**src/rtl/pipe_skid_reg_pkg.sv**
```systemverilog
// Shared defaults and counter-control decoding for the pipe_skid_reg stage register.
package pipe_skid_reg_pkg;

    localparam int unsigned PIPE_DATA_W = 32;
    localparam int unsigned PIPE_CNT_W  = 16;

    // Counter action for one cycle; clear always beats increment.
    typedef enum logic [1:0] {
        CNT_HOLD = 2'd0,
        CNT_INC  = 2'd1,
        CNT_CLR  = 2'd2
    } cnt_op_e;

    function automatic cnt_op_e cnt_op(input logic clr, input logic inc);
        if (clr) begin
            return CNT_CLR;
        end
        if (inc) begin
            return CNT_INC;
        end
        return CNT_HOLD;
    endfunction

endpackage

```
**src/rtl/pipe_skid_reg_if.sv**
```systemverilog
// Valid/ready/payload handshake bundle between two pipeline stages.
interface pipe_skid_reg_if
    import pipe_skid_reg_pkg::*;
#(
    parameter int unsigned DATA_W = PIPE_DATA_W
);

    logic              valid;
    logic              ready;
    logic [DATA_W-1:0] data;

    modport master (output valid, output data, input ready);
    modport slave  (input valid, input data, output ready);

endinterface

```
**src/rtl/pipe_sat_cnt.sv**
```systemverilog
// Saturating up-counter with synchronous clear; used for stall/bubble statistics.
module pipe_sat_cnt
    import pipe_skid_reg_pkg::*;
#(
    parameter int unsigned CNT_W = PIPE_CNT_W
) (
    input  logic             clk,
    input  logic             rst,
    input  logic             clr,
    input  logic             inc,
    output logic [CNT_W-1:0] cnt
);

    cnt_op_e op;

    // Decode this cycle's counter action.
    always_comb begin
        op = cnt_op(clr, inc);
    end

    // Count register: stops at all-ones instead of wrapping.
    always_ff @(posedge clk) begin
        if (rst) begin
            cnt <= '0;
        end else begin
            unique case (op)
                CNT_CLR: cnt <= '0;
                CNT_INC: if (cnt != '1) cnt <= cnt + CNT_W'(1);
                default: cnt <= cnt;
            endcase
        end
    end

endmodule

```
**src/rtl/pipe_skid_reg.sv**
```systemverilog
// Generic pipeline stage register with valid/ready handshake, optional skid entry,
// single-cycle flush, NOP payload on bubbles and saturating stall/bubble counters.
module pipe_skid_reg
    import pipe_skid_reg_pkg::*;
#(
    parameter int unsigned       DATA_W    = PIPE_DATA_W,
    parameter bit                SKID      = 1'b1,
    parameter logic [DATA_W-1:0] NOP_VALUE = '0,
    parameter int unsigned       CNT_W     = PIPE_CNT_W
) (
    input  logic             cpu_clk_50M,
    input  logic             cpu_rst,
    input  logic             flush,
    pipe_skid_reg_if.slave   up,
    pipe_skid_reg_if.master  dn,
    input  logic             cnt_clr,
    output logic [CNT_W-1:0] stall_cnt,
    output logic [CNT_W-1:0] bubble_cnt
);

    typedef enum logic [1:0] {
        EMPTY = 2'd0,
        ONE   = 2'd1,
        FULL  = 2'd2
    } state_e;

    state_e            state;
    state_e            state_nxt;
    logic [DATA_W-1:0] main_q;
    logic [DATA_W-1:0] skid_q;
    logic              main_valid;
    logic              up_ready_int;
    logic              xfer_in;
    logic              xfer_out;
    logic              load_main_up;
    logic              load_main_skid;
    logic              load_skid;

    // Handshake qualifiers and downstream outputs (driven only from registers).
    always_comb begin
        main_valid = (state != EMPTY);
        xfer_out   = main_valid && dn.ready;
        xfer_in    = up.valid && up_ready_int;
        dn.valid   = main_valid;
        dn.data    = main_valid ? main_q : NOP_VALUE;
        up.ready   = up_ready_int;
    end

    generate
        if (SKID) begin : g_skid
            logic up_ready_q;

            // Registered ready: low only while both entries are occupied.
            always_ff @(posedge cpu_clk_50M) begin
                if (cpu_rst) begin
                    up_ready_q <= 1'b0;
                end else begin
                    up_ready_q <= (state_nxt != FULL);
                end
            end

            assign up_ready_int = up_ready_q;
        end else begin : g_noskid
            // Single entry: accept whenever the held entry leaves or none is held.
            always_comb begin
                up_ready_int = dn.ready || !main_valid;
            end
        end
    endgenerate

    // Next-state and entry-load decisions; flush discards everything incl. this cycle's input.
    // Without a skid entry, ONE with input-but-no-output cannot occur, so FULL is never reached.
    always_comb begin
        state_nxt      = state;
        load_main_up   = 1'b0;
        load_main_skid = 1'b0;
        load_skid      = 1'b0;
        if (flush) begin
            state_nxt = EMPTY;
        end else begin
            unique case (state)
                EMPTY: begin
                    if (xfer_in) begin
                        state_nxt    = ONE;
                        load_main_up = 1'b1;
                    end
                end
                ONE: begin
                    if (xfer_in && xfer_out) begin
                        load_main_up = 1'b1;
                    end else if (xfer_in) begin
                        state_nxt = FULL;
                        load_skid = 1'b1;
                    end else if (xfer_out) begin
                        state_nxt = EMPTY;
                    end
                end
                FULL: begin
                    if (xfer_out) begin
                        state_nxt      = ONE;
                        load_main_skid = 1'b1;
                    end
                end
                default: state_nxt = EMPTY;
            endcase
        end
    end

    // State register.
    always_ff @(posedge cpu_clk_50M) begin
        if (cpu_rst) begin
            state <= EMPTY;
        end else begin
            state <= state_nxt;
        end
    end

    // Payload registers; contents are masked by state so they need no reset.
    always_ff @(posedge cpu_clk_50M) begin
        if (load_main_up) begin
            main_q <= up.data;
        end else if (load_main_skid) begin
            main_q <= skid_q;
        end
        if (load_skid) begin
            skid_q <= up.data;
        end
    end

    pipe_sat_cnt #(.CNT_W(CNT_W)) u_stall_cnt (
        .clk (cpu_clk_50M),
        .rst (cpu_rst),
        .clr (cnt_clr),
        .inc (main_valid && !dn.ready),
        .cnt (stall_cnt)
    );

    pipe_sat_cnt #(.CNT_W(CNT_W)) u_bubble_cnt (
        .clk (cpu_clk_50M),
        .rst (cpu_rst),
        .clr (cnt_clr),
        .inc (!main_valid),
        .cnt (bubble_cnt)
    );

endmodule

```
**src/flat_wrapper.sv**
```systemverilog
// flat-port wrapper written by rule: the top's interface ports become plain ports
module pipe_skid_reg_flat import pipe_skid_reg_pkg::*;
#(
    parameter int unsigned       DATA_W    = PIPE_DATA_W,
    parameter bit                SKID      = 1'b1,
    parameter logic [DATA_W-1:0] NOP_VALUE = '0,
    parameter int unsigned       CNT_W     = PIPE_CNT_W
)
  (cpu_clk_50M, cpu_rst, flush, cnt_clr, stall_cnt, bubble_cnt, up_valid, up_data, up_ready, dn_valid, dn_data, dn_ready);
  pipe_skid_reg_if #(.DATA_W(DATA_W)) up_i ();
  pipe_skid_reg_if #(.DATA_W(DATA_W)) dn_i ();
  input  logic cpu_clk_50M;
  input  logic cpu_rst;
  input  logic flush;
  input  logic cnt_clr;
  output logic [CNT_W-1:0] stall_cnt;
  output logic [CNT_W-1:0] bubble_cnt;
  input wire logic [$bits(up_i.valid)-1:0] up_valid;
  input wire logic [$bits(up_i.data)-1:0] up_data;
  output wire logic [$bits(up_i.ready)-1:0] up_ready;
  output wire logic [$bits(dn_i.valid)-1:0] dn_valid;
  output wire logic [$bits(dn_i.data)-1:0] dn_data;
  input wire logic [$bits(dn_i.ready)-1:0] dn_ready;
  assign up_i.valid = up_valid;
  assign up_i.data = up_data;
  assign up_ready = up_i.ready;
  assign dn_valid = dn_i.valid;
  assign dn_data = dn_i.data;
  assign dn_i.ready = dn_ready;
  pipe_skid_reg #(.DATA_W(DATA_W), .SKID(SKID), .NOP_VALUE(NOP_VALUE), .CNT_W(CNT_W)) u_core (.cpu_clk_50M(cpu_clk_50M), .cpu_rst(cpu_rst), .flush(flush), .up(up_i), .dn(dn_i), .cnt_clr(cnt_clr), .stall_cnt(stall_cnt), .bubble_cnt(bubble_cnt));
endmodule
```
**config.mk**
```make
export PLATFORM = ihp-sg13g2
export DESIGN_NAME = pipe_skid_reg_flat
export DESIGN_NICKNAME = d
export VERILOG_FILES = /design/src/rtl/pipe_skid_reg_pkg.sv /design/src/rtl/pipe_skid_reg_if.sv /design/src/rtl/pipe_sat_cnt.sv /design/src/rtl/pipe_skid_reg.sv /design/src/flat_wrapper.sv
export SDC_FILE = /design/constraint.sdc
export NUM_CORES = 1
export LEC_CHECK = 0
export BUFFER_PORTS_ARGS = -buffer_cell sg13g2_buf_2
export CORE_ASPECT_RATIO = 1.2
export CORE_MARGIN = 20
export CORE_UTILIZATION = 40
export DETAILED_ROUTE_END_ITERATION = 8
export SETUP_SLACK_MARGIN = 0.02
export SYNTH_ARGS = -nofsm -noshare
export SYNTH_HDL_FRONTEND = slang
export SYNTH_HIERARCHICAL = 1
export SYNTH_SLANG_ARGS = --single-unit
```
**constraint.sdc**
```tcl
create_clock -name cpu_clk_50M -period 4.5 [get_ports cpu_clk_50M]
set_input_delay 1.125 -clock cpu_clk_50M [delete_from_list [all_inputs] [get_ports cpu_clk_50M]]
set_output_delay 1.125 -clock cpu_clk_50M [all_outputs]
set_load 0.05 [all_outputs]
```
### Word level (Yosys, flattened, before mapping)

Cells that the tools add are included.

* flip-flop bits (word level): 99
* bits of input ports: 38
* output and inout port bits: 66
* logic and storage cells: 67

* $add $sub $neg: 2
* equality and inequality tests: 11
* mux-type cells: 36
* reductions and logical operators: 12

Operators by type and width (count)
* 32-bit two-way mux: 3
* 16-bit case mux with 2 select lines: 2
* 16-bit by 1-bit adder with 16-bit output, second input constant: 2
* 16-bit two-way mux: 2
* 16-bit inequality test, second input constant: 2
* 2-bit two-way mux: 13
* 1-bit two-way mux: 14
* 2-bit nonzero test: 4
* 2-bit by 1-bit equality test with 1-bit output, second input constant: 3
* 2-bit equality test, second input constant: 3
* 2-bit inequality test, second input constant: 3
* 2-bit case mux with 3 select lines: 1
* 1-bit logical AND: 4
* 2-bit AND reduction: 2
* 2-bit zero test: 1
* 1-bit case mux with 2 select lines: 1
* 1-bit zero test: 1

### Longest topological paths before layout

* depth in word-level cells: 9
* depth in mapped cells: 8
* depth with buffers taken out: 6

### Cells and area by module

Netlist, hierarchy kept.

By module, submodules not included
* pipe_skid_reg: instances 1, cells each 231, area an instance 5749.8 µm², sequential area each 3282.2 µm²
* pipe_sat_cnt: instances 2, cells each 115, area an instance 1779.8 µm², sequential area each 783.8 µm²

### Worst setup path before layout

OpenSTA, ideal clock, no wires.

* path type: input to register
* from: input port dn_ready
* to: register u_core.u_stall_cnt.cnt[6]
* arrival time: 2.012 ns
* path slack: 2.359 ns
* cell stages on the path: 6
* buffers on the path: 1
* path through: nor2_1 > and4_1 > buf_1 > nand4_1 > or4_1 > o21ai_1

* word-level cells in the longest chain between the ends: 9

RTL lines
* start: declaration: RTL line flat_wrapper.sv:23 `input wire logic [$bits(dn_i.ready)-1:0] dn_ready;`
* 1-bit zero test (*): RTL line pipe_skid_reg.sv:134 `.inc (main_valid && !dn.ready),`
* 1-bit logical AND (*): RTL line pipe_skid_reg.sv:134
* 1-bit two-way mux (2 in series): RTL line pipe_skid_reg_pkg.sv:18 `if (inc) begin`
* 2-bit two-way mux (*): RTL line pipe_skid_reg_pkg.sv:21 `return CNT_HOLD;`
* 2-bit two-way mux (*): RTL line pipe_skid_reg_pkg.sv:18
* 2-bit by 1-bit equality test with 1-bit output / 2-bit equality test (equally long branches): RTL line pipe_sat_cnt.sv:26 `unique case (op)`
* 2-bit inequality test (no line) / 2-bit nonzero test (equally long branches)
* 2-bit AND reduction (no line)
* end signal: assignment: RTL line pipe_sat_cnt.sv:28 `CNT_INC: if (cnt != '1) cnt <= cnt + CNT_W'(1);`
* end signal: assignment: RTL line pipe_sat_cnt.sv:29 `default: cnt <= cnt;`
* end: declaration: RTL line pipe_sat_cnt.sv:11 `output logic [CNT_W-1:0] cnt`

Every way passes the cells marked *; elsewhere a longest branch is shown, timed or not. The select of a mux whose other input is x is not followed.
A chain may end at the register's enable or synchronous reset.

### Final worst setup path

* from: register u_core.state[0]
* to: output port dn_data[31]

* word-level cells in the longest chain between the ends: 2

RTL lines
* start: declaration: RTL line pipe_skid_reg.sv:27 `state_e state;`
* start signal: assignment: RTL line pipe_skid_reg.sv:114 `state <= state_nxt;`
* 2-bit nonzero test: RTL line pipe_skid_reg.sv:41 `main_valid = (state != EMPTY);`
* 32-bit two-way mux: RTL line pipe_skid_reg.sv:45 `dn.data = main_valid ? main_q : NOP_VALUE;`
* end: declaration: RTL line flat_wrapper.sv:22 `output wire logic [$bits(dn_i.data)-1:0] dn_data;`

Every way passes these cells.

==> implementation parameters <==
Parameter                              Value

Status
  Result of the run    complete, but fails checks
  Violated checks    max-fanout violations

Logic synthesis
  Top FF cell, synth    dfrbpq_1
  Library cell with the largest summed area after synthesis    dfrbpq_1
  Number of flip-flops and latches in the synthesized netlist    99
  Average cell area after synthesis    20.19 um2
  Syn Std Cell Area    9310 um2
  Synth Warn #    6
  Synth cell count leaders    mux2_1, dfrbpq_1, nor2b_1, nand4_1, nand3_1
  Most area-consuming cells after synthesis    dfrbpq_1, mux2_1, nand4_1
  Most common cell in the synthesized netlist    mux2_1
  Post-Synthesis Cells    461
  Area fraction of the dominant cell type after synthesis    about 52%
  Count of different cell masters after synthesis    31
  Seq/Total Area, Yosys    52.10%

Cells and area
  Proportion of layout cells with a drive suffix above 1    18.39%
  Area Growth Syn to Fin    25.69%
  Inserted Diodes    0
  Final cell count without fillers    696
  Number of nets in the finished design    723

Clock network
  Clock tree from TritonCTS    done
  Cts hold-fix bufs    0
  CTS-repair resized insts    0
  Number of setup buffers added after CTS    0
  Num Clock Sinks    99
  Insertion delay to the later sink of the worst-skew pair    around 0.30 ns
  Number of clock buffers inserted by TritonCTS    17
  Post-CTS clock slew at the launch and capture registers of the worst setup and hold paths    0.03 ns
  H-tree level count    4
  Root Buffer Master    buf_8
  Maximum buffer depth of the clock tree    2

Die
  Overall die width    179.3 um
  CORE AREA    22,550 um2
  Chip height    approximately 210 um
  Floorplan row count    43
  Die outline area    ~37,000 um2
  Well Taps    0
  Ports placed on the boundary    104
  Effective utilization at floorplan    41.29%

STA
  Min Tclk post-route    between 2 and 3 ns
  Least-Margin Pin Slew    ~0.47 ns
  Layout Skew    0.005884 ns
  RSZ-0062 raised after global routing    no
  Headroom to the max-slew limit    ~81%
  Period Utilization, post-route    58.53%
  Highest attainable clock frequency    379.7 MHz
  Number of hold-slack violations in the final timing report    0
  Total negative slack    0 ns
  Pins Over Slew Limit    0
  Number of max-fanout violations in the final report    1
  Final Setup Violations    0
  Worst path setup slack after routing    1.866 ns

Worst setup path
  Worst reg2reg path startpoint    u_core/state[0]$_SDFF_PP0_
  Kind of capture point of the worst setup path    primary output
  Cell family contributing the most delay on the critical path    buffers and inverters
  Critical path peak fanout    8
  Path depth of the worst reg2reg path    7
  Critical Path AT    roughly 1.5 ns
  Nature of the critical path startpoint    flop
  CP cell instances    nor2_1, buf_1, buf_1, nor2b_1, buf_2
  Worst path slowest cell    nor2_1
  Register-to-register setup slack    2.69 ns
  CP peak stage delay    0.30 ns
  Classification of the worst setup path    reg -> out
  Number of buffer and inverter instances along the worst setup path    3
  Required time at the worst-slack endpoint    3.38 ns
  Reg-to-Reg End    u_core/u_bubble_cnt/cnt[6]$_SDFFE_PP0P_
  Most used cell, CP    buf_1

Power
  Peak VDD IR    2.942 mV
  Comb power frac    7.7%
  Proportion of power drawn by the clock network    a little over a third
  Cell leakage power    742.8 nW
  Portion of total power attributed to sequential cells    57.5%
  Power density over cell area    roughly 200 nW/um2
  Switching share of power    16.04%
  Total power consumption of the routed design    2.336 mW
  Switching component of the power    0.3747 mW
  Internal power    1.961 mW

Detailed routing
  Iter 0 DRT Violations    around 220
  Routed length per instance    25.95 um
  Mean number of vias per cell    between 5 and 6
  Router iterations before antenna repair    4
  Final Routed Wirelength    around 18 mm
  Detailed-route DRC error count    0
  Via count of the routed design    4,016
  Length of routed wiring on Metal2    9.565 mm
  Metal3 wire length    about 7.9 mm
  Length of routed Metal4 wiring    585 um
  Antenna Violating Nets Remaining    0

Worst hold path
  Min-Delay Path Depth    1
  Start point of the worst min-delay path    u_core/main_q[19]$_DFFE_PP_
  Type of the most critical hold path    reg -> reg
  Endpoint of the worst hold-timing path    u_core/main_q[19]$_DFFE_PP_

Placed design
  Setup slack at placement    1.941 ns
  # port buffers    103
  DP Wirelength    14.14 mm
  Number of placed instances, taps included    666
  Placer's final routability congestion estimate    0.5379

Global routing
  Pin count of the biggest net entering global routing    17
  Total global-route track usage    6.616%
  Wire length of the first global-routing pass    27.71 mm
  Vias in the first global route    a little over 4,000
  Total gr overflow    0
  Antenna violations before repair    0

Flow run
  Max-capacitance violation count    0
-- how the worst max path moves through the flow --
stage	slack [ns]	cells after the start	to	startpoint
6_report	1.87	5	dn_data[31]	u_core/state[0]$_SDFF_PP0_
5_1_grt	1.71	5	dn_data[26]	u_core/state[0]$_SDFF_PP0_
4_1_cts	1.85	5	dn_data[31]	u_core/state[0]$_SDFF_PP0_
3_5_place_dp	1.94	7	u_core/main_q[20]$_DFFE_PP_	up_valid
3_3_place_gp	2.01	7	u_core/main_q[9]$_DFFE_PP_	up_valid
2_1_floorplan	2.36	6	u_core/u_stall_cnt/cnt[6]$_SDFFE_PP0P_	dn_ready
-- state kept, by name (all words and copies together), names as in the netlist --
| signal | flops |
|---|---|
| u_core/main_q | 32 |
| u_core/skid_q | 32 |
| u_core/u_bubble_cnt/cnt | 16 |
| u_core/u_stall_cnt/cnt | 16 |
| u_core/state | 2 |
| u_core/up.ready | 1 |
-- kinds of logic (layout without fill, tap and decap cells) --
logic type             count (synthesis)  count (layout)  synth area share, %
multiplexers                         104             104                20.27
other                                  3              99               0.2339
AO/OA/AOI/OAI                         37              37                3.954
flip-flops                            99              99                52.10
buffers and inverters                 37             176                3.664
XOR/XNOR                               4               4               0.6237
AND/OR/NAND/NOR                      177             177                19.16
-- metrics by stage --
stage	area (um2)	util [%]	hold WS (ns)
5_1_grt	11700	51.90	0.3261
3_3_place_gp	10880	48.26	0.3065
2_1_floorplan	10010	-	0.2968
6_report	11700	51.90	0.3136
3_5_place_dp	10880	48.26	0.3089
4_1_cts	11700	51.90	0.3174
-- per-layer routing --
metal,share of wire (%),global-route usage [%]
Metal4,3.2,0.04861
Metal5,0.11,0
Metal3,44,10.29
Metal2,53,16.81
-- layout by cell type (no fill, tap or decap), drive strengths merged, types with 6 or more instances in the layout --
cell	Yosys	layout
nor3	14	14
a21oi	14	14
and3	6	6
buf	20	146
and2	6	6
dfrbpq	99	99
tiehi	3	99
nand2	17	17
a22oi	6	6
o21ai	12	12
nand2b	6	6
mux2	104	104
nor4	13	13
nand3	18	18
nor2	17	17
nor2b	36	36
or4	8	8
nand4	29	29
inv	17	30
-- power by group through the flow --
| stage | registers (mW) | logic, mW | clock network [mW] |
|---|---|---|---|
| 2_1_floorplan | 1.35 | 0.139 | 0 |
| 3_3_place_gp | 1.35 | 0.175 | 0 |
| 3_5_place_dp | 1.36 | 0.179 | 0 |
| 4_1_cts | 1.35 | 0.180 | 0.833 |
| 5_1_grt | 1.35 | 0.196 | 0.863 |
| 6_report | 1.34 | 0.181 | 0.811 |
-- layout make-up --
cell class / count / area (um2)
Tie cell: 99 / 718.5
Clock buffer: 17 / 749.3
Sequential cell: 99 / 4850
Timing Repair Buffer: 129 / 1123
Fill cell: 1259 / 10850
Inverter: 17 / 92.53
Multi-Input combinational cell: 322 / 4097
Clock inverter: 13 / 70.76
-- worst register-to-register path: cells and delay by family (launching register included) --
| kind | cells | stage delay [ns] |
|---|---|---|
| compound gates | 1 | 0.04 |
| buf+inv | 2 | 0.44 |
| flops | 1 | 0.22 |
| simple gates | 4 | 0.97 |
Power figures use the tool's default switching activity.
